This run uses the ASAP7 PDK with modified .lib files. The gates' delay, capacitance and power values were changed, so the results differ from those of the original ASAP7. The other PDK files (.lef, .gds, wire RC) are unchanged.

[src/rtl/pipe_pkg.sv]
// Shared definitions for the pipeline stage registers: NOP encoding, skid-stage
// state encoding and default payload widths.
package pipe_pkg;

   localparam int unsigned DEFAULT_INSTR_W = 32;
   localparam int unsigned DEFAULT_PC_W    = 32;

   // RV32I addi x0,x0,0
   localparam logic [31:0] NOP_RV32I = 32'h0000_0013;

   typedef logic [1:0] skid_state_t;

   localparam skid_state_t ST_EMPTY = 2'd0;
   localparam skid_state_t ST_ONE   = 2'd1;
   localparam skid_state_t ST_FULL  = 2'd2;

endpackage

[src/rtl/if_id_skid_stage.sv]
// IF/ID pipeline register with a 2-entry skid buffer: in_ready depends only on
// registered state, so decode back-pressure never reaches fetch combinationally.
module if_id_skid_stage
   import pipe_pkg::*;
#(
   parameter int unsigned          INSTR_W   = DEFAULT_INSTR_W,
   parameter int unsigned          PC_W      = DEFAULT_PC_W,
   parameter int unsigned          SIDE_W    = 1,
   parameter logic [INSTR_W-1:0]   NOP_INSTR = INSTR_W'(NOP_RV32I)
) (
   input  logic               clk,
   input  logic               rst_n,
   input  logic               flush,
   input  logic               in_valid,
   output logic               in_ready,
   input  logic [INSTR_W-1:0] in_instr,
   input  logic [PC_W-1:0]    in_pc,
   input  logic [SIDE_W-1:0]  in_side,
   output logic               out_valid,
   input  logic               out_ready,
   output logic [INSTR_W-1:0] out_instr,
   output logic [PC_W-1:0]    out_pc,
   output logic [SIDE_W-1:0]  out_side,
   output logic [1:0]         occupancy
);

   skid_state_t        state_q, state_d;
   logic [INSTR_W-1:0] main_instr_q, main_instr_d, skid_instr_q, skid_instr_d;
   logic [PC_W-1:0]    main_pc_q, main_pc_d, skid_pc_q, skid_pc_d;
   logic [SIDE_W-1:0]  main_side_q, main_side_d, skid_side_q, skid_side_d;
   logic               in_fire, out_fire;

   assign in_ready  = (state_q != ST_FULL);
   assign out_valid = (state_q != ST_EMPTY);
   assign in_fire   = in_valid & in_ready;
   assign out_fire  = out_valid & out_ready;

   // Main slot may hold a stale payload after draining, so mask it when empty.
   assign out_instr = out_valid ? main_instr_q : NOP_INSTR;
   assign out_pc    = out_valid ? main_pc_q    : '0;
   assign out_side  = out_valid ? main_side_q  : '0;

   always_comb begin
      occupancy = 2'd0;
      case (state_q)
         ST_ONE:  occupancy = 2'd1;
         ST_FULL: occupancy = 2'd2;
         default: occupancy = 2'd0;
      endcase
   end

   always_comb begin
      state_d      = state_q;
      main_instr_d = main_instr_q;
      main_pc_d    = main_pc_q;
      main_side_d  = main_side_q;
      skid_instr_d = skid_instr_q;
      skid_pc_d    = skid_pc_q;
      skid_side_d  = skid_side_q;

      case (state_q)
         ST_EMPTY: begin
            if (in_fire) begin
               state_d      = ST_ONE;
               main_instr_d = in_instr;
               main_pc_d    = in_pc;
               main_side_d  = in_side;
            end
         end
         ST_ONE: begin
            if (in_fire && out_fire) begin
               main_instr_d = in_instr;
               main_pc_d    = in_pc;
               main_side_d  = in_side;
            end else if (out_fire) begin
               state_d = ST_EMPTY;
            end else if (in_fire) begin
               state_d      = ST_FULL;
               skid_instr_d = in_instr;
               skid_pc_d    = in_pc;
               skid_side_d  = in_side;
            end
         end
         ST_FULL: begin
            if (out_fire) begin
               state_d      = ST_ONE;
               main_instr_d = skid_instr_q;
               main_pc_d    = skid_pc_q;
               main_side_d  = skid_side_q;
            end
         end
         default: state_d = ST_EMPTY;
      endcase

      // Flush wins over any handshake in the same cycle.
      if (flush) begin
         state_d      = ST_EMPTY;
         main_instr_d = NOP_INSTR;
         main_pc_d    = '0;
         main_side_d  = '0;
         skid_instr_d = NOP_INSTR;
         skid_pc_d    = '0;
         skid_side_d  = '0;
      end
   end

   always_ff @(posedge clk or posedge rst_n) begin
      if (rst_n) begin
         state_q      <= ST_EMPTY;
         main_instr_q <= NOP_INSTR;
         main_pc_q    <= '0;
         main_side_q  <= '0;
         skid_instr_q <= NOP_INSTR;
         skid_pc_q    <= '0;
         skid_side_q  <= '0;
      end else begin
         state_q      <= state_d;
         main_instr_q <= main_instr_d;
         main_pc_q    <= main_pc_d;
         main_side_q  <= main_side_d;
         skid_instr_q <= skid_instr_d;
         skid_pc_q    <= skid_pc_d;
         skid_side_q  <= skid_side_d;
      end
   end

endmodule

[config.mk]
export PLATFORM = asap7
export DESIGN_NAME = if_id_skid_stage
export DESIGN_NICKNAME = d
export VERILOG_FILES = /design/src/rtl/pipe_pkg.sv /design/src/rtl/if_id_skid_stage.sv
export SDC_FILE = /design/constraint.sdc
export NUM_CORES = 1
export LEC_CHECK = 0
export ABC_AREA = 1
export BUFFER_PORTS_ARGS = -buffer_cell BUFx2_ASAP7_75t_R
export CORE_MARGIN = 1
export CORE_UTILIZATION = 51
export CORNER = WC
export CTS_BUF_LIST = BUFx2_ASAP7_75t_R
export CTS_CLUSTER_SIZE = 24
export DETAILED_ROUTE_END_ITERATION = 12
export HOLD_SLACK_MARGIN = 8.0
export PLACE_DENSITY_LB_ADDON = 0.15
export SYNTH_ARGS = -nofsm -noshare
export SYNTH_HDL_FRONTEND = slang
export SYNTH_SLANG_ARGS = --single-unit
export WC_NLDM_LIB_FILES = /design/modified/asap7sc7p5t_AO_RVT_SS_nldm_211120.lib /design/modified/asap7sc7p5t_INVBUF_RVT_SS_nldm_220122.lib /design/modified/asap7sc7p5t_OA_RVT_SS_nldm_211120.lib /design/modified/asap7sc7p5t_SIMPLE_RVT_SS_nldm_211120.lib /design/modified/asap7sc7p5t_SEQ_RVT_SS_nldm_220123.lib
[constraint.sdc]
# times in ps, capacitances in fF
create_clock -name clk -period 1860 [get_ports clk]
set_clock_uncertainty 20 [all_clocks]
set_input_delay 372 -clock clk [delete_from_list [all_inputs] [get_ports clk]]
set_output_delay 372 -clock clk [all_outputs]
set_load 2 [all_outputs]
[asap7_excerpts/config.mk]
# Excerpt of asap7/config.mk
# A value set with ?= is a default, which the design's own settings replace.
export DONT_USE_CELLS          = *x1p*_ASAP7* *xp*_ASAP7*
export DONT_USE_CELLS          += SDF* ICG*
export IO_PLACER_H             ?= M4
export IO_PLACER_V             ?= M5
export PLACE_DENSITY ?= 0.60
export MIN_ROUTING_LAYER       ?= M2
export MIN_CLK_ROUTING_LAYER   ?= M4
export MAX_ROUTING_LAYER       ?= M7
[asap7_excerpts/tech.lef]
# Excerpt of asap7/lef/asap7_tech_1x_201209.lef
LAYER M1
  TYPE ROUTING ;
  DIRECTION VERTICAL ;
  PITCH 0.036 ;
  WIDTH 0.018 ;
END M1
LAYER M2
  TYPE ROUTING ;
  DIRECTION HORIZONTAL ;
  WIDTH 0.018 ;
  PITCH 0.045 0.036 ;
END M2
LAYER M3
  TYPE ROUTING ;
  DIRECTION VERTICAL ;
  PITCH 0.036 ;
  WIDTH 0.018 ;
END M3
LAYER M4
  TYPE ROUTING ;
  DIRECTION HORIZONTAL ;
  PITCH 0.048 ;
  WIDTH 0.024 ;
END M4
LAYER M5
  TYPE ROUTING ;
  DIRECTION VERTICAL ;
  PITCH 0.048 ;
  WIDTH 0.024 ;
END M5
LAYER M6
  TYPE ROUTING ;
  DIRECTION HORIZONTAL ;
  PITCH 0.064 ;
  WIDTH 0.032 ;
END M6
LAYER M7
  TYPE ROUTING ;
  DIRECTION VERTICAL ;
  PITCH 0.064 ;
  WIDTH 0.032 ;
  TYPE ROUTING ;
  DIRECTION VERTICAL ;
END M7
# Excerpt of asap7/lef/asap7sc7p5t_28_R_1x_220121a.lef
SITE asap7sc7p5t
  CLASS CORE ;
  SIZE 0.054 BY 0.270 ;
END asap7sc7p5t
[asap7_excerpts/setRC.tcl]
# Excerpt of asap7/setRC.tcl
# Resistance in kohm and capacitance in fF, per um of wire. Final timing uses extracted values instead.
set_layer_rc -layer M2 -resistance 4.62311E-02 -capacitance 1.84542E-01
set_layer_rc -layer M3 -resistance 3.63251E-02 -capacitance 1.53955E-01
set_layer_rc -layer M4 -resistance 2.03083E-02 -capacitance 1.89434E-01
set_layer_rc -layer M5 -resistance 1.93005E-02 -capacitance 1.71593E-01
set_layer_rc -layer M6 -resistance 1.18619E-02 -capacitance 1.76146E-01
set_layer_rc -layer M7 -resistance 1.25311E-02 -capacitance 1.47030E-01
set_wire_rc -signal -resistance 3.23151E-02 -capacitance 1.73323E-01
set_wire_rc -clock -resistance 5.13971E-02 -capacitance 1.44549E-01
[asap7_excerpts/modified/cells.lib]
/* Modified .lib (not the original ASAP7 values) */
/* Excerpt of the modified library that the flow read. Cells: for some kinds of gate, the type with
   the most total area after synthesis of run 1. Some cells of the worst setup path after synthesis
   of run 1 are included. Some of that path's arcs have their delay table, with only the index
   points near the path's slews and loads. The other tables are samples, cut to their first index
   points. All files have the units and conditions of the first. Other cells, attributes and tables
   are omitted. */
/* /design/modified/asap7sc7p5t_AO_RVT_SS_nldm_211120.lib (modified) */
library (asap7sc7p5t_AO_RVT_SS_nldm_211120) {
  delay_model : table_lookup;
  capacitive_load_unit (1,ff);
  leakage_power_unit : "1pW";
  time_unit : "1ps";
  voltage_unit : "1V";
  input_threshold_pct_fall : 50;
  input_threshold_pct_rise : 50;
  nom_voltage : 0.63;
  output_threshold_pct_fall : 50;
  output_threshold_pct_rise : 50;
  slew_lower_threshold_pct_fall : 10;
  slew_lower_threshold_pct_rise : 10;
  slew_upper_threshold_pct_fall : 90;
  slew_upper_threshold_pct_rise : 90;
  lu_table_template (delay_template_7x7_x1) {
    variable_1 : input_net_transition;
    variable_2 : total_output_net_capacitance;
  }
  power_lut_template (power_template_7x7_x1) {
    variable_1 : input_transition_time;
    variable_2 : total_output_net_capacitance;
  }
  cell (AOI21x1_ASAP7_75t_R) {
    area : 0.11664;
    leakage_power () {
      value : 1447.02;
    }
    pin (Y) {
      direction : output;
      function : "(!A1 * !B) + (!A2 * !B)";
      timing () {
        related_pin : "A1";
        timing_sense : negative_unate;
        timing_type : combinational;
        cell_rise (delay_template_7x7_x1) {
          index_1 ("5, 10");
          index_2 ("0.36, 0.72");
          values ( \
            "10.7196, 12.9074", \
            "11.7777, 13.9815" \
          );
        }
      }
      internal_power () {
        related_pin : "B";
        when : "(!A1 * !A2)";
        rise_power (power_template_7x7_x1) {
          index_1 ("5, 10");
          index_2 ("0.36, 0.72, 1.44");
          values ( \
            "0.168548, 0.170612, 0.172619", \
            "0.165643, 0.166737, 0.169578" \
          );
        }
      }
    }
    pin (A1) {
      direction : input;
      capacitance : 1.37946;
      rise_capacitance : 1.36789;
      fall_capacitance : 1.37946;
    }
    pin (A2) {
      direction : input;
      capacitance : 1.18637;
      rise_capacitance : 1.18637;
      fall_capacitance : 1.18336;
    }
    pin (B) {
      direction : input;
      capacitance : 1.42891;
      rise_capacitance : 1.42891;
      fall_capacitance : 1.42608;
    }
  }
}
/* /design/modified/asap7sc7p5t_INVBUF_RVT_SS_nldm_220122.lib (modified) */
library (asap7sc7p5t_INVBUF_RVT_SS_nldm_211120) {
  lu_table_template (delay_template_7x7_x1) {
    variable_1 : input_net_transition;
    variable_2 : total_output_net_capacitance;
  }
  cell (BUFx12f_ASAP7_75t_R) {
    area : 0.26244;
    leakage_power () {
      value : 11428.6;
    }
    pin (Y) {
      direction : output;
      function : "A";
    }
    pin (A) {
      direction : input;
      capacitance : 2.61095;
      rise_capacitance : 2.61095;
      fall_capacitance : 2.60978;
    }
  }
  cell (BUFx2_ASAP7_75t_R) {
    area : 0.0729;
    pin (Y) {
      direction : output;
      function : "A";
      timing () {
        related_pin : "A";
        timing_sense : positive_unate;
        timing_type : combinational;
        cell_rise (delay_template_7x7_x1) {
          index_1 ("40, 80");
          index_2 ("2.88, 5.76, 11.52, 23.04");
          values ( \
            "43.6757, 53.7414, 73.0918, 111.583", \
            "54.43, 64.6275, 84.1144, 122.479" \
          );
        }
      }
    }
    pin (A) {
      direction : input;
      capacitance : 0.6078;
      rise_capacitance : 0.6078;
      fall_capacitance : 0.60765;
    }
  }
  cell (INVx1_ASAP7_75t_R) {
    area : 0.04374;
    leakage_power () {
      value : 523.297;
    }
    pin (Y) {
      direction : output;
      function : "!A";
      timing () {
        related_pin : "A";
        timing_sense : negative_unate;
        timing_type : combinational;
        cell_rise (delay_template_7x7_x1) {
          index_1 ("5, 10");
          index_2 ("0.72, 1.44");
          values ( \
            "15.5002, 22.8123", \
            "18.2606, 25.6232" \
          );
        }
      }
    }
    pin (A) {
      direction : input;
      capacitance : 0.520889;
      rise_capacitance : 0.520889;
      fall_capacitance : 0.520301;
    }
  }
}
/* /design/modified/asap7sc7p5t_OA_RVT_SS_nldm_211120.lib (modified) */
library (asap7sc7p5t_OA_RVT_SS_nldm_211120) {
  lu_table_template (delay_template_7x7_x1) {
    variable_1 : input_net_transition;
    variable_2 : total_output_net_capacitance;
  }
  cell (OAI21x1_ASAP7_75t_R) {
    area : 0.11664;
    leakage_power () {
      value : 2310.14;
    }
    pin (Y) {
      direction : output;
      function : "(!A1 * !A2) + (!B)";
      timing () {
        related_pin : "A1";
        timing_sense : negative_unate;
        timing_type : combinational;
        cell_rise (delay_template_7x7_x1) {
          index_1 ("5, 10");
          index_2 ("0.72, 1.44");
          values ( \
            "19.0412, 24.9333", \
            "20.8189, 26.6829" \
          );
        }
      }
    }
    pin (A1) {
      direction : input;
      capacitance : 1.25445;
      rise_capacitance : 1.25445;
      fall_capacitance : 1.24255;
    }
    pin (A2) {
      direction : input;
      capacitance : 1.06673;
      rise_capacitance : 1.06673;
      fall_capacitance : 1.06445;
    }
    pin (B) {
      direction : input;
      capacitance : 1.42442;
      rise_capacitance : 1.4233;
      fall_capacitance : 1.42442;
    }
  }
}
/* /design/modified/asap7sc7p5t_SIMPLE_RVT_SS_nldm_211120.lib (modified) */
library (asap7sc7p5t_SIMPLE_RVT_SS_nldm_211120) {
  lu_table_template (delay_template_7x7_x1) {
    variable_1 : input_net_transition;
    variable_2 : total_output_net_capacitance;
  }
  power_lut_template (power_template_7x7_x1) {
    variable_1 : input_transition_time;
    variable_2 : total_output_net_capacitance;
  }
  cell (AND2x2_ASAP7_75t_R) {
    area : 0.08748;
    leakage_power () {
      value : 3161.84;
    }
    pin (Y) {
      direction : output;
      function : "(A * B)";
      timing () {
        related_pin : "B";
        timing_sense : positive_unate;
        timing_type : combinational;
        cell_rise (delay_template_7x7_x1) {
          index_1 ("40, 80");
          index_2 ("1.44, 2.88");
          values ( \
            "55.9909, 64.061", \
            "69.1671, 77.4754" \
          );
        }
      }
    }
    pin (A) {
      direction : input;
      capacitance : 0.443021;
      rise_capacitance : 0.443021;
      fall_capacitance : 0.432782;
    }
    pin (B) {
      direction : input;
      capacitance : 0.485484;
      rise_capacitance : 0.484989;
      fall_capacitance : 0.485484;
    }
  }
  cell (NAND2x1_ASAP7_75t_R) {
    area : 0.08748;
    pin (Y) {
      direction : output;
      function : "(!A) + (!B)";
      timing () {
        related_pin : "B";
        timing_sense : negative_unate;
        timing_type : combinational;
        cell_rise (delay_template_7x7_x1) {
          index_1 ("40, 80, 160, 320");
          index_2 ("1.44, 2.88");
          values ( \
            "27.3306, 36.4769", \
            "36.5603, 48.9417", \
            "49.3604, 66.526", \
            "66.9421, 89.9715" \
          );
        }
      }
    }
    pin (A) {
      direction : input;
      capacitance : 0.980393;
      rise_capacitance : 0.980393;
      fall_capacitance : 0.945965;
    }
    pin (B) {
      direction : input;
      capacitance : 0.979911;
      rise_capacitance : 0.979813;
      fall_capacitance : 0.979911;
    }
  }
  cell (NAND3x1_ASAP7_75t_R) {
    area : 0.16038;
    leakage_power () {
      value : 1607.93;
    }
    pin (Y) {
      direction : output;
      function : "(!A) + (!B) + (!C)";
      internal_power () {
        related_pin : "C";
        rise_power (power_template_7x7_x1) {
          index_1 ("5, 10, 20");
          index_2 ("0.72, 1.44");
          values ( \
            "0.617922, 0.618504", \
            "0.612371, 0.612858", \
            "0.600442, 0.60372" \
          );
        }
      }
    }
    pin (A) {
      direction : input;
      capacitance : 1.27762;
      rise_capacitance : 1.27645;
      fall_capacitance : 1.27762;
    }
    pin (B) {
      direction : input;
      capacitance : 1.24138;
      rise_capacitance : 1.24138;
      fall_capacitance : 1.1949;
    }
    pin (C) {
      direction : input;
      capacitance : 1.18644;
      rise_capacitance : 1.18644;
      fall_capacitance : 1.13085;
    }
  }
  cell (NOR2x1_ASAP7_75t_R) {
    area : 0.08748;
    leakage_power () {
      value : 1217.28;
    }
    pin (Y) {
      direction : output;
      function : "(!A * !B)";
      timing () {
        related_pin : "A";
        timing_sense : negative_unate;
        timing_type : combinational;
        cell_rise (delay_template_7x7_x1) {
          index_1 ("5, 10, 20");
          index_2 ("0.72, 1.44");
          values ( \
            "19.3831, 25.8468", \
            "21.6518, 28.1633", \
            "25.5791, 32.1393" \
          );
        }
      }
    }
    pin (A) {
      direction : input;
      capacitance : 1.02482;
      rise_capacitance : 0.99527;
      fall_capacitance : 1.02482;
    }
    pin (B) {
      direction : input;
      capacitance : 1.04166;
      rise_capacitance : 1.04166;
      fall_capacitance : 1.03978;
    }
  }
  cell (TIEHIx1_ASAP7_75t_R) {
    area : 0.04374;
    leakage_power () {
      value : 0.84639;
    }
    pin (H) {
      direction : output;
      function : "1";
    }
  }
}
/* /design/modified/asap7sc7p5t_SEQ_RVT_SS_nldm_220123.lib (modified) */
library (asap7sc7p5t_SEQ_RVT_SS_nldm_220123) {
  lu_table_template (delay_template_7x7) {
    variable_1 : input_net_transition;
    variable_2 : total_output_net_capacitance;
  }
  power_lut_template (passive_power_template_7x1) {
    variable_1 : input_transition_time;
  }
  cell (DFFASRHQNx1_ASAP7_75t_R) {
    area : 0.37908;
    leakage_power () {
      value : 2963.25;
    }
    pin (QN) {
      direction : output;
      function : "IQN";
      timing () {
        related_pin : "CLK";
        timing_sense : non_unate;
        timing_type : rising_edge;
        cell_fall (delay_template_7x7) {
          index_1 ("5, 10");
          index_2 ("2.88, 5.76, 11.52");
          values ( \
            "132.984, 159.288, 201.101", \
            "135.36, 161.646, 203.505" \
          );
        }
      }
    }
    pin (CLK) {
      direction : input;
      capacitance : 0.503419;
      rise_capacitance : 0.503419;
      fall_capacitance : 0.502739;
      internal_power () {
        when : "(!D * !RESETN * !SETN * !QN)";
        rise_power (passive_power_template_7x1) {
          index_1 ("5, 10, 20");
          values ( \
            "0.244108, 0.2423, 0.239437" \
          );
        }
      }
    }
    pin (D) {
      direction : input;
      capacitance : 0.612261;
      rise_capacitance : 0.612261;
      fall_capacitance : 0.605164;
    }
    pin (RESETN) {
      direction : input;
      capacitance : 0.816669;
      rise_capacitance : 0.816669;
      fall_capacitance : 0.813237;
    }
    pin (SETN) {
      direction : input;
      capacitance : 1.19064;
      rise_capacitance : 1.19064;
      fall_capacitance : 1.19004;
    }
    ff (IQN,IQNN) {
      clear : "!SETN";
      clocked_on : "CLK";
      next_state : "!D";
      preset : "!RESETN";
    }
  }
}
(results with the modified .lib)
# Yosys cells after proc, flatten, opt, wreduce, memory -nomap -nowiden
# Cells that the tools add are included.
# word_totals
input_bits	70
register_bits	132
word_cells	66
# op_classes
bitwise	2
n_eq_ne	10
reduce_logical	9
muxes	38
# ops
op	count
32-bit 2-to-1 mux	18
32-bit one-hot mux with 3 select lines	2
2-bit 2-to-1 mux	6
3-bit inequality test (second input constant)	4
4-bit AND reduction	3
1-bit 2-to-1 mux	9
2-bit inequality test (second input constant)	3
2-bit one-hot mux with 3 select lines	1
2-bit nonzero test	3
4-bit inequality test (second input constant)	1
2-bit one-hot mux with 2 select lines	1
4-bit nonzero test	1
1-bit one-hot mux with 3 select lines	1
1-bit bitwise AND	2
2-bit by 1-bit == test with 1-bit output (second input constant)	1
2-bit == test (second input constant)	1
2-bit logical NOT	1
1-bit logical AND	1

# Logic depth before layout (Yosys ltp)
# Gate-level depths: netlist of run 1.
# depth
depth_word	7
mapped_depth	10
mapped_depth_nobuf	8

# Worst setup path after synthesis of run 1
# OpenSTA, ideal clock, no wires.
# synth_timing
path_kind	reg-to-output
from	register state_q[0]
to	output out_pc[25]
t_required_ps	1468.0
stages_incl_launch_ff	5
setup_slack_ps	1071.5
t_arrival_ps	396.5
cell_sequence	DFFASRHQNx1 -> NAND2x1 -> BUFx2 -> BUFx2 -> AND2x2
# synth_via
elab_chain_len	2
# synth_lines
element	line_no	rtl
start, declared	if_id_skid_stage.sv:27	skid_state_t state_q, state_d;
start signal, assigned	if_id_skid_stage.sv:117	state_q <= state_d;
2-bit nonzero test	if_id_skid_stage.sv:34	assign out_valid = (state_q != ST_EMPTY);
named net out_valid	if_id_skid_stage.sv:19	output logic out_valid,
32-bit 2-to-1 mux	if_id_skid_stage.sv:40	assign out_pc = out_valid ? main_pc_q : '0;
end, declared	if_id_skid_stage.sv:22	output logic [PC_W-1:0] out_pc,
# The timed path passes the listed nets, and every way through them passes these cells.

# Worst setup path after layout of run 1
# layout_timing
from	register state_q[1]
to	output occupancy[1]
# layout_via
elab_chain_len	2
word_cells_on_any_way	3
# layout_lines
element	line_no	rtl
2-bit == test or 2-bit by 1-bit == test with 1-bit output (tied branches)	if_id_skid_stage.sv:45	case (state_q)
2-bit one-hot mux with 2 select lines (*)	if_id_skid_stage.sv:45	
end, declared	if_id_skid_stage.sv:24	output logic [1:0] occupancy
# Mark *: on every way between the ends. The rest lies on a longest branch, timed or not.

# Cells and area after synthesis of run 1, for the excerpt's cell types
# synth_cell_usage
cell_type	count	area_um2
DFFASRHQNx1	132	50.039
NAND3x1	129	20.689
NAND2x1	145	12.685
AOI21x1	67	7.815
OAI21x1	62	7.232
INVx1	131	5.730
AND2x2	62	5.424
BUFx12f	12	3.149
BUFx2	35	2.552
NOR2x1	10	0.875
TIEHIx1	1	0.044
other types (12)	169	22.584
total	955	138.816

# Cell delays on the worst setup path before layout of run 1
# OpenSTA, ideal clock, no wires.
# synth_launch
path_kind	reg-to-output
launch_clk_at_ps	0.0
# synth_path_arcs
cell_type	arc	edges	input_slew_ps	output_load_fF	cell_delay_ps	out_arrival_ps
DFFASRHQNx1	CLK->QN	rise->fall	0.0	6.67	163.5	163.5
NAND2x1	B->Y	fall->rise	121.9	1.82	47.2	210.7
BUFx2	A->Y	rise->rise	55.3	5.34	56.4	267.2
BUFx2	A->Y	rise->rise	45.9	7.85	62.4	329.5
AND2x2	B->Y	rise->rise	63.6	2.00	67.0	396.5
# synth_path_end
t_arrival_ps	396.5
t_required_ps	1468.0
setup_slack_ps	1071.5

(results with the modified .lib)
==> metrics.md, run 1 <==
| Metric | Value |
|---|---|
| Setup TNS | `0 ps` |
| Final setup margin | `669.0 ps` |
| Status | `finished clean` |
| Fin crit share | `64.03%` |
| CTS Sinks | `132` |
| Diodes inserted | `0` |
| Tmin final | `1191 ps` |
| CP arrival | `799 ps` |
| Largest area contributor in the netlist | `DFFASRHQNx1` |
| Share of the synthesized area in the top cell type | `36.05%` |
| Gr usage total | `9.186%` |
| Startpoint Class | `flop` |
| Worst Setup SP | `state_q[1]$_DFFE_PP0P_` |
| Io pins | `139` |
| Die Span X | `18.50 um` |
| Multi-input logic area | `74.42 sq um` |
| Critical path depth | `4` |
| Clock Latency Late Sink | `145 ps` |
| Largest net degree at the start of global routing | `63` |
| IO Port Bufs | `138` |
| Unique masters post-synth | `23` |
| DRT iter0 DRCs | `100` |
| Max Buffers Root-to-Sink | `2` |
| Pwr/cell area | `1359 mW/mm^2` |
| Antenna Nets Post-Route | `0` |
| Relative slew margins | `9.979%` |
| Hold Vio Cnt, Final | `0` |
| Routed wire length | `2540 um` |
| Critical path cell sequence | `INVx4, NAND2x2, INVx6, BUFx2` |
| Final Wtd Congestion | `0.5256` |
| Setup CP Type | `reg -> out` |
| Starting utilization of the core area | `52.03%` |
| Pins Over Slew Limit | `0` |
| Crit path max fanout | `43` |
| Post-CTS sizing | `0` |
| VDD IR max | `0.0006786 V` |
| Post-CTS Setup Inserts | `0` |
| Worst Tran Pin Value | `288.1 ps` |
| Hold Path Depth | `1` |
| Detailed-route DRC error count | `0` |
| Yosys reg bits | `132` |
| CP Capture Type | `primary output` |
| Pre-CTS setup slack | `785.9 ps` |
| CP max stage cell | `DFFASRHQNx1` |
| Layout cell share with drive strength beyond 1 | `32.00%` |
| WP buf/inv | `3` |
| Power, Total | `0.2114 mW` |
| FF/Latch Area | `50.04 sq um` |
| Root Driver | `BUFx2` |
| Vias | `8515` |
| Setup violators final | `0` |
| GRT overflow | `0` |
| Core Area | `266.8 sq um` |
| Total die area | `342.2 sq um` |
| Layout overhead on the synthesized area | `12.10%` |
| Syn. warnings | `1` |
| First-pass GRT wire length | `4056 um` |
| Seq/Total Area, Yosys | `36.05%` |
| HP Start | `skid_pc_q[3]$_DFFE_PP0P_` |
| Die H | `18.50 um` |
| Vias in the first global route | `7989` |
| Fmax | `0.8397 GHz` |
| Syn Area/Cell | `0.1454 sq um` |
| Hpwl dp | `1737 um` |
| H-tree levels | `4` |
| Critical path data required time | `1468 ps` |
| RSZ-0062 raised after global routing | `no` |
| Post-cts hold buffer count | `0` |
| Fillcell total | `1493` |
| DR pass1 iterations | `3` |
| Worst stage delay on the critical path | `206 ps` |
| Routed WL per cell | `1.924 um` |
| Clock slew at reported path FFs | `66 ps` |
| P_leak | `1608 nW` |
| Post-layout net count | `1257` |
| Top cells by area, synth | `DFFASRHQNx1 (36%), NAND3x1 (15%), NAND2x2 (13%), NAND2x1 (9.1%), AOI21x1 (5.6%)` |
| R2R cell count | `8` |
| Gate count of the mapped netlist | `955` |
| TritonCTS Buffers | `17` |
| CTS tree | `built` |
| Synthesized area | `138.8 sq um` |
| HP Class | `reg -> reg` |
| Row count | `60` |
| Drt via density | `6.451` |
| Min Hold Slack | `86.86 ps` |
| Top delay family on crit path | `buffers and inverters` |
| RR Startpoint | `state_q[1]$_DFFE_PP0P_` |
| Number of max-cap violations | `0` |
-- layout make-up --
| type | instances | area share (%) |
|---|---|---|
| Clock inverter | 15 | 1.630 |
| Tie cell | 132 | 3.710 |
| Inverter | 139 | 4.169 |
| Sequential cell | 132 | 32.16 |
| Clock buffer | 17 | 0.7964 |
| Timing Repair Buffer | 153 | 7.467 |
| Tap cell | 120 | 2.249 |
| Multi-Input combinational cell | 612 | 47.82 |
-- worst paths after layout --
check                                              endpoint  slack [ps]
worst max-delay path                           occupancy[1]         669
worst min-delay path               skid_pc_q[3]$_DFFE_PP0P_          87
worst max register to register    main_pc_q[24]$_DFFE_PP0P_         971
worst min register to register     skid_pc_q[3]$_DFFE_PP0P_          87
max in group asynchronous       skid_instr_q[0]$_DFFE_PP1P_        1249
min in group asynchronous         main_pc_q[20]$_DFFE_PP0P_         240
-- cells by family (layout without fill, tap and decap cells) --
logic type,after synthesis,after routing,synth area share (%)
simple gates,474,474,42.02
buf+inv,210,324,10.32
compound gates,138,138,11.57
flops,132,132,36.05
other cells,1,132,0.03151
-- sequential cells by signal (all words and copies together), names as in the netlist --
register / cells
skid_side_q: 1
main_pc_q: 32
skid_instr_q: 32
state_q: 2
skid_pc_q: 32
main_side_q: 1
main_instr_q: 32
-- per-layer routing --
metal,routed length (um),track usage (%),share of wire (%)
M6,0,0,0
M7,0,0,0
M4,208,2.509,8.2
M5,74,2.226,2.9
M3,1283,18.85,51
M2,974,21.29,38
-- worst reg2reg max path: stages, from the launching register on --
cell	delay (ps)
DFFASRHQNx1	207
INVx4	70
NAND2x2	85
INVx6	168
BUFx2	180
NAND2x1	51
AOI21x1	27
NAND3x1	29
NAND2x2	22
-- cell usage after synthesis --
cell type    instances
NAND3x1            129
DFFASRHQNx1        132
BUFx4f               2
TIEHIx1              1
NOR2x1              10
INVx4                2
NOR2x2               1
AOI211x1             1
INVx2                4
NAND2x1            145
OAI21x1             62
BUFx12f             12
INVx1              131
BUFx3               20
BUFx6f               2
BUFx2               35
INVx8                1
NAND2x2            127
AOI21x1             67
INVx3                1
AO21x1               7
AND2x2              62
AO31x2               1
-- cells in the final DEF, fill, tap and decap left out, types with 2 or more instances in the layout --
cell | Yosys | routed
NAND3x1 | 129 | 129
NOR2x1 | 10 | 10
AND2x2 | 62 | 62
NAND2x2 | 127 | 127
NAND2x1 | 145 | 145
CKINVDCx5p33 | 0 | 6
AOI21x1 | 67 | 67
BUFx6f | 2 | 2
INVx4 | 2 | 4
BUFx2 | 35 | 156
OAI21x1 | 62 | 62
DFFASRHQNx1 | 132 | 132
BUFx5 | 0 | 5
INVx6 | 0 | 2
INVx1 | 131 | 132
AO21x1 | 7 | 6
TIEHIx1 | 1 | 132
BUFx3 | 20 | 7
INVx3 | 1 | 5
INVx2 | 4 | 4
-- per-stage QoR --
step	util (%)	cell area, sq um	instances
detailed placement	56.91	151.8	1288
global route	58.32	155.6	1320
finish	58.32	155.6	1320
floorplan	-	144.6	1086
CTS	58.32	155.6	1320
global placement	56.91	151.8	1288
-- power breakdown --
group	internal (mW)	switching, mW
Sequential	0.0647	0.00384
Combinational	0.0367	0.0631
Clock	0.0122	0.0292
Power figures use the tool's default switching activity.
==> run 2, diff against run 1 <==
==> constraint.sdc (replaced) <==
# times in ps, capacitances in fF
create_clock -name clk -period 1060 [get_ports clk]
set_clock_uncertainty 20 [all_clocks]
set_input_delay 212 -clock clk [delete_from_list [all_inputs] [get_ports clk]]
set_output_delay 212 -clock clk [all_outputs]
set_load 2 [all_outputs]
(results with the modified .lib)
==> run 2 against run 1 <==
Effect of this change:
- first-iteration DRC count rose by 18%
- core utilization fell by 0.17 points
- largest cell class unchanged
- global-route usage rose by 0.12 points
- sequential power rose by 75%
- highest routed layer unchanged
- wire length rose by 0.67%
- clock-buffer cell count did not move
- largest power group unchanged
- critical path depth did not move
==> metrics.md, run 2 (synthesized netlist as in run 1, its figures left out) <==
| Metric | Value |
|---|---|
| Routed wire length | `2557 um (+0.67%)` |
| Number of max-cap violations | `0 (unchanged)` |
| IO Port Bufs | `138 (unchanged)` |
| Diodes inserted | `0 (unchanged)` |
| Layout overhead on the synthesized area | `11.76%` |
| Setup violators final | `0 (unchanged)` |
| Core Area | `266.8 sq um (unchanged)` |
| Most frequent cells in the layout | `BUFx2 (159), NAND2x1 (145), DFFASRHQNx1 (132), TIEHIx1 (132), INVx1 (131)` |
| Clock slew at reported path FFs | `70 ps (+4 ps)` |
| Detailed-route DRC error count | `0 (unchanged)` |
| Inst Count DP | `1291 (+0.23%)` |
| Worst stage delay on the critical path | `209 ps (+3 ps)` |
| Routed WL per cell | `1.933 um (+0.44%)` |
| Multi-input logic area | `74.42 sq um (unchanged)` |
| Total die area | `342.2 sq um (unchanged)` |
| WP buf/inv | `3 (unchanged)` |
| Root Driver | `BUFx2` |
| Layout Cells excl Fill | `1323 (+0.23%)` |
| CP arrival | `772 ps (-27 ps)` |
| Fin area | `155.1 sq um (-0.30%)` |
| HP Class | `in -> reg` |
| Drt via density | `6.460 (+0.15%)` |
| Pwr/cell area | `2381 mW/mm^2 (+75%)` |
| Vias | `8547 (+0.38%)` |
| Die Span X | `18.50 um (unchanged)` |
| Setup CP Type | `reg -> out` |
| Status | `finished clean` |
| CTS tree | `built` |
| Startpoint Class | `flop` |
| Hpwl dp | `1744 um (+0.40%)` |
| Post-cts hold buffer count | `0 (unchanged)` |
| Row count | `60 (unchanged)` |
| Antenna Nets Post-Route | `0 (unchanged)` |
| Critical path cell sequence | `INVx4, NAND2x2, INVx6, BUFx2` |
| Post-CTS Setup Inserts | `0 (unchanged)` |
| First-pass GRT wire length | `4110 um (+1.3%)` |
| Critical path data required time | `828 ps (-640 ps)` |
| DRT iter0 DRCs | `118 (+18%)` |
| Starting utilization of the core area | `52.03% (unchanged)` |
| FF/Latch Area | `50.04 sq um (unchanged)` |
| Layout cell share with drive strength beyond 1 | `32.25% (+0.25 points)` |
| TritonCTS Buffers | `17 (unchanged)` |
| Max Buffers Root-to-Sink | `2 (unchanged)` |
| Post-CTS sizing | `0 (unchanged)` |
| Hold Vio Cnt, Final | `0 (unchanged)` |
| H-tree levels | `4 (unchanged)` |
| Worst Tran Pin Value | `272.3 ps (-15.73 ps)` |
| GRT overflow | `0 (unchanged)` |
| Die H | `18.50 um (unchanged)` |
| Vias in the first global route | `8113 (+1.6%)` |
| Post-DP Area | `152.2 sq um (+0.22%)` |
| DR WL M3 | `1274 um (-0.70%)` |
| Crit path max fanout | `37 (-14%)` |
| Gr usage total | `9.306% (+0.12 points)` |
| GR Layer Usage M2 | `21.47% (+0.18 points)` |
| Setup TNS | `0 ps (unchanged)` |
| Io pins | `139 (unchanged)` |
| Fillcell total | `1485 (-0.54%)` |
| Relative slew margins | `14.89% (+4.9 points)` |
| Tmin final | `1004 ps` |
| DR pass1 iterations | `3 (unchanged)` |
| Post-layout net count | `1260 (+0.24%)` |
| CTS Sinks | `132 (unchanged)` |
| Fin crit share | `94.73%` |
| VDD IR max | `0.001224 V (+80%)` |
| Commonest non-fill, non-tap cell in the layout | `BUFx2` |
| RSZ-0062 raised after global routing | `no` |
| P_leak | `1616 nW (+0.51%)` |
| GR Util M3 | `18.95% (+0.096 points)` |
| CP max stage cell | `DFFASRHQNx1` |
| CP Capture Type | `primary output` |
| M4 usage | `2.931% (+0.42 points)` |
| Top delay family on crit path | `buffers and inverters` |
| Clock Latency Late Sink | `146 ps (about the same)` |
| Most Used Layer, Global Route | `M2` |
| M4 WL post-DR | `196 um (-5.8%)` |
| Final Wtd Congestion | `0.5194 (-1.2%)` |
| Largest net degree at the start of global routing | `63 (unchanged)` |
| WL M2 | `1010 um (+3.7%)` |
| Pins Over Slew Limit | `0 (unchanged)` |
| Fmax | `0.9959 GHz` |
-- run 2: per-layer routing --
layer  up-vias  part of all wire [%]
M1        3272                     -
M2        4793                    39
M3         392                    50
M4          90                   7.7
M5           0                   2.9
M6           0                     0
M7           -                     0
-- run 2: worst paths after layout --
kind | from | end | slack, ps | depth (start not counted)
min | in_pc[25] | skid_pc_q[25]$_DFFE_PP0P_ | 66 | 3
max | state_q[1]$_DFFE_PP0P_ | occupancy[1] | 56 | 4
min in group asynchronous | rst_n | main_pc_q[20]$_DFFE_PP0P_ | 79 | 2
max reg2reg | state_q[1]$_DFFE_PP0P_ | main_instr_q[20]$_DFFE_PP0P_ | 213 | 8
max in group asynchronous | rst_n | main_instr_q[22]$_DFFE_PP0P_ | 683 | 3
min reg2reg | skid_instr_q[20]$_DFFE_PP0P_ | skid_instr_q[20]$_DFFE_PP0P_ | 86 | 1
-- run 2: worst register-to-register path, stage delays in order (launching register included) --
cell         delay (ps)
DFFASRHQNx1         209
INVx4                71
NAND2x2              83
INVx6               157
BUFx3               144
NAND2x1              52
AOI21x1              28
NAND3x1              28
NAND2x2              20
-- run 2: layout make-up --
| class | instances | share of cell area, % |
|---|---|---|
| flip-flops and latches | 132 | 32.25 |
| inverters | 139 | 4.182 |
| clock inverters | 15 | 1.118 |
| tie cells | 132 | 3.721 |
| well taps | 120 | 2.255 |
| clock buffers | 17 | 0.7988 |
| multi-input cells | 612 | 47.97 |
| repair buffers | 156 | 7.706 |
-- run 2: per-stage QoR --
step	hold slack (ps)	utilization (%)	setup slack (ps)	total power, mW
2_1_floorplan	87.18	-	33.92	0.2811
3_3_place_gp	90.10	57.03	190.1	0.3013
3_5_place_dp	91.00	57.03	182.4	0.3023
4_1_cts	59.12	58.15	42.26	0.3728
5_1_grt	46.16	58.15	10.15	0.3850
6_report	66.05	58.15	55.85	0.3695
-- run 2: where the power goes --
group	total (mW)	internal (mW)	switching [mW]	leakage (nW)
clock network	0.0720	0.0213	0.0506	31.6
logic	0.177	0.0644	0.111	1390
registers	0.120	0.114	0.00680	195
==> run 3, diff against run 2 <==
--- a/config.mk
+++ b/config.mk
@@ -6,9 +6,9 @@
 export NUM_CORES = 1
 export LEC_CHECK = 0
 export ABC_AREA = 1
-export BUFFER_PORTS_ARGS = -buffer_cell BUFx2_ASAP7_75t_R
+export BUFFER_PORTS_ARGS = -buffer_cell BUFx4_ASAP7_75t_R
 export CORE_MARGIN = 1
-export CORE_UTILIZATION = 51
+export CORE_UTILIZATION = 42
 export CORNER = WC
 export CTS_BUF_LIST = BUFx2_ASAP7_75t_R
 export CTS_CLUSTER_SIZE = 24
(results with the modified .lib)
==> run 3 against run 2 <==
Effect of this change:
- core utilization is 9.5 points lower
- wire length is 3.6% higher
- clock-buffer cell count stayed put
- sequential cell count stayed put
- register-to-register slack better by 48 ps
- sequential power hardly changed
- sequential share of layout area is 0.89 points lower
- critical path depth stayed put
- first-iteration DRC count is 24% lower
- critical path type unchanged
- critical endpoint unchanged
==> metrics.md, run 3 (synthesized netlist as in run 1, its figures left out) <==
| Metric | Value |
|---|---|
| Status | `finished clean` |
| Post-CTS sizing | `0 (unchanged)` |
| DRT iter0 DRCs | `90 (-24%)` |
| Starting utilization of the core area | `42.29% (-9.7 points)` |
| Diodes inserted | `0 (unchanged)` |
| Post-layout net count | `1257 (-0.24%)` |
| Layout overhead on the synthesized area | `14.92%` |
| P_leak | `1774 nW (+9.8%)` |
| Worst Tran Pin Value | `276.4 ps (+4.062 ps)` |
| Setup CP Type | `reg -> out` |
| First-pass GRT wire length | `4290 um (+4.4%)` |
| H-tree levels | `4 (unchanged)` |
| Routed wire length | `2650 um (+3.6%)` |
| Number of max-cap violations | `0 (unchanged)` |
| Die Span X | `20.18 um (+9.1%)` |
| Antenna Nets Post-Route | `0 (unchanged)` |
| HP Class | `in -> async` |
| Row count | `67 (+12%)` |
| Clock Latency Late Sink | `145 ps (about the same)` |
| Startpoint Class | `flop` |
| FF/Latch Area | `50.04 sq um (unchanged)` |
| Multi-input logic area | `74.42 sq um (unchanged)` |
| Total die area | `407.2 sq um (+19%)` |
| CP Capture Type | `primary output` |
| Fin area | `159.5 sq um (+2.8%)` |
| Die H | `20.18 um (+9.1%)` |
| Setup TNS | `0 ps (unchanged)` |
| Pwr/cell area | `2374 mW/mm^2 (-0.31%)` |
| Fin crit share | `92.31% (-2.4 points)` |
| Commonest non-fill, non-tap cell in the layout | `NAND2x1` |
| Max Buffers Root-to-Sink | `2 (unchanged)` |
| GRT overflow | `0 (unchanged)` |
| Crit path max fanout | `31 (-16%)` |
| Post-cts hold buffer count | `0 (unchanged)` |
| Finished Core Util | `48.61% (-9.5 points)` |
| Post-DP Area | `156.6 sq um (+2.9%)` |
| Drt via density | `6.274 (-2.9%)` |
| CTS Sinks | `132 (unchanged)` |
| Power, Total | `0.3787 mW (+2.5%)` |
| Critical path data required time | `828 ps (about the same)` |
| Routed WL per cell | `1.987 um (+2.8%)` |
| Setup violators final | `0 (unchanged)` |
| Vias | `8369 (-2.1%)` |
| DR pass1 iterations | `3 (unchanged)` |
| Hpwl dp | `1739 um (-0.28%)` |
| Pins Over Slew Limit | `0 (unchanged)` |
| Tmin final | `978.4 ps (-25.70 ps)` |
| TritonCTS Buffers | `17 (unchanged)` |
| IO Port Bufs | `138 (unchanged)` |
| CP arrival | `746 ps (-26 ps)` |
| Layout cell share with drive strength beyond 1 | `32.17% (-0.086 points)` |
| Io pins | `139 (unchanged)` |
| Most frequent cells in the layout | `NAND2x1 (145), BUFx4 (136), DFFASRHQNx1 (132), TIEHIx1 (132), INVx1 (130)` |
| Hold Vio Cnt, Final | `0 (unchanged)` |
| Detailed-route DRC error count | `0 (unchanged)` |
| Fillcell total | `1745 (+18%)` |
| RSZ-0062 raised after global routing | `no` |
| Gr usage total | `8.307% (-1.0 points)` |
| Fmax | `1.022 GHz (+2.6%)` |
| Post-CTS Setup Inserts | `0 (unchanged)` |
| Core Area | `328.2 sq um (+23%)` |
| Largest net degree at the start of global routing | `70 (+11%)` |
| Root Driver | `BUFx2` |
| VDD IR max | `0.001100 V (-10%)` |
| Vias in the first global route | `8122 (+0.11%)` |
| Final Wtd Congestion | `0.5393 (+3.8%)` |
| CTS tree | `built` |
| Clock slew at reported path FFs | `66 ps (-4 ps)` |
| Relative slew margins | `13.63% (-1.3 points)` |
[run 3: cell count changes in the layout (fill, tap and decap cells not counted), sizes merged]
cell	delta
BUF	-3
[run 3: final cells by class]
class	instances	area share, %
Clock buffer	17	0.7768
Clock inverter	15	1.078
Inverter	139	4.067
Multi-Input combinational cell	612	46.65
Sequential cell	132	31.37
Tap cell	134	2.449
Tie cell	132	3.619
Timing Repair Buffer	153	9.998
[run 3: worst paths after layout]
check                                               end  cells after the start                          from  slack, ps
max reg2reg                   main_pc_q[31]$_DFFE_PP0P_                      8        state_q[1]$_DFFE_PP0P_        261
min                            skid_pc_q[6]$_DFFE_PP0P_                      2                         rst_n         71
max in group asynchronous   skid_instr_q[1]$_DFFE_PP1P_                      3                         rst_n        704
max                                        occupancy[1]                      4        state_q[1]$_DFFE_PP0P_         82
min reg2reg                skid_instr_q[24]$_DFFE_PP0P_                      1  skid_instr_q[24]$_DFFE_PP0P_         87
min in group clk              skid_pc_q[23]$_DFFE_PP0P_                      3                     in_pc[23]         76
[run 3: worst max-delay path, stage by stage (launching register included)]
cell and delay (ps):
DFFASRHQNx1 205, INVx4 67, NAND2x2 85, INVx6 123
BUFx4 95
[run 3: where the power goes]
part           total, mW  switching, mW  internal, mW
clock             0.0723         0.0511        0.0212
sequential         0.120        0.00667         0.113
combinational      0.186          0.111        0.0730
total              0.379          0.169         0.208
[run 3: metrics by stage]
stage	hold WS [ps]	worst slack, ps	std cells
6_report	71.17	81.56	1334
5_1_grt	55.89	38.64	1334
4_1_cts	67.16	87.28	1334
3_5_place_dp	90.95	258.4	1302
3_3_place_gp	89.80	260.9	1302
2_1_floorplan	87.18	33.92	1086
[run 3: metal layers]
layer | global-route usage [%] | vias up | wire, um
M3 | 16.65 | 318 | 1302
M4 | 2.380 | 92 | 172
M2 | 19.43 | 4693 | 1094
M1 | - | 3266 | -
M6 | 0 | 0 | 0
M7 | 0 | - | 0
M5 | 2.135 | 0 | 81
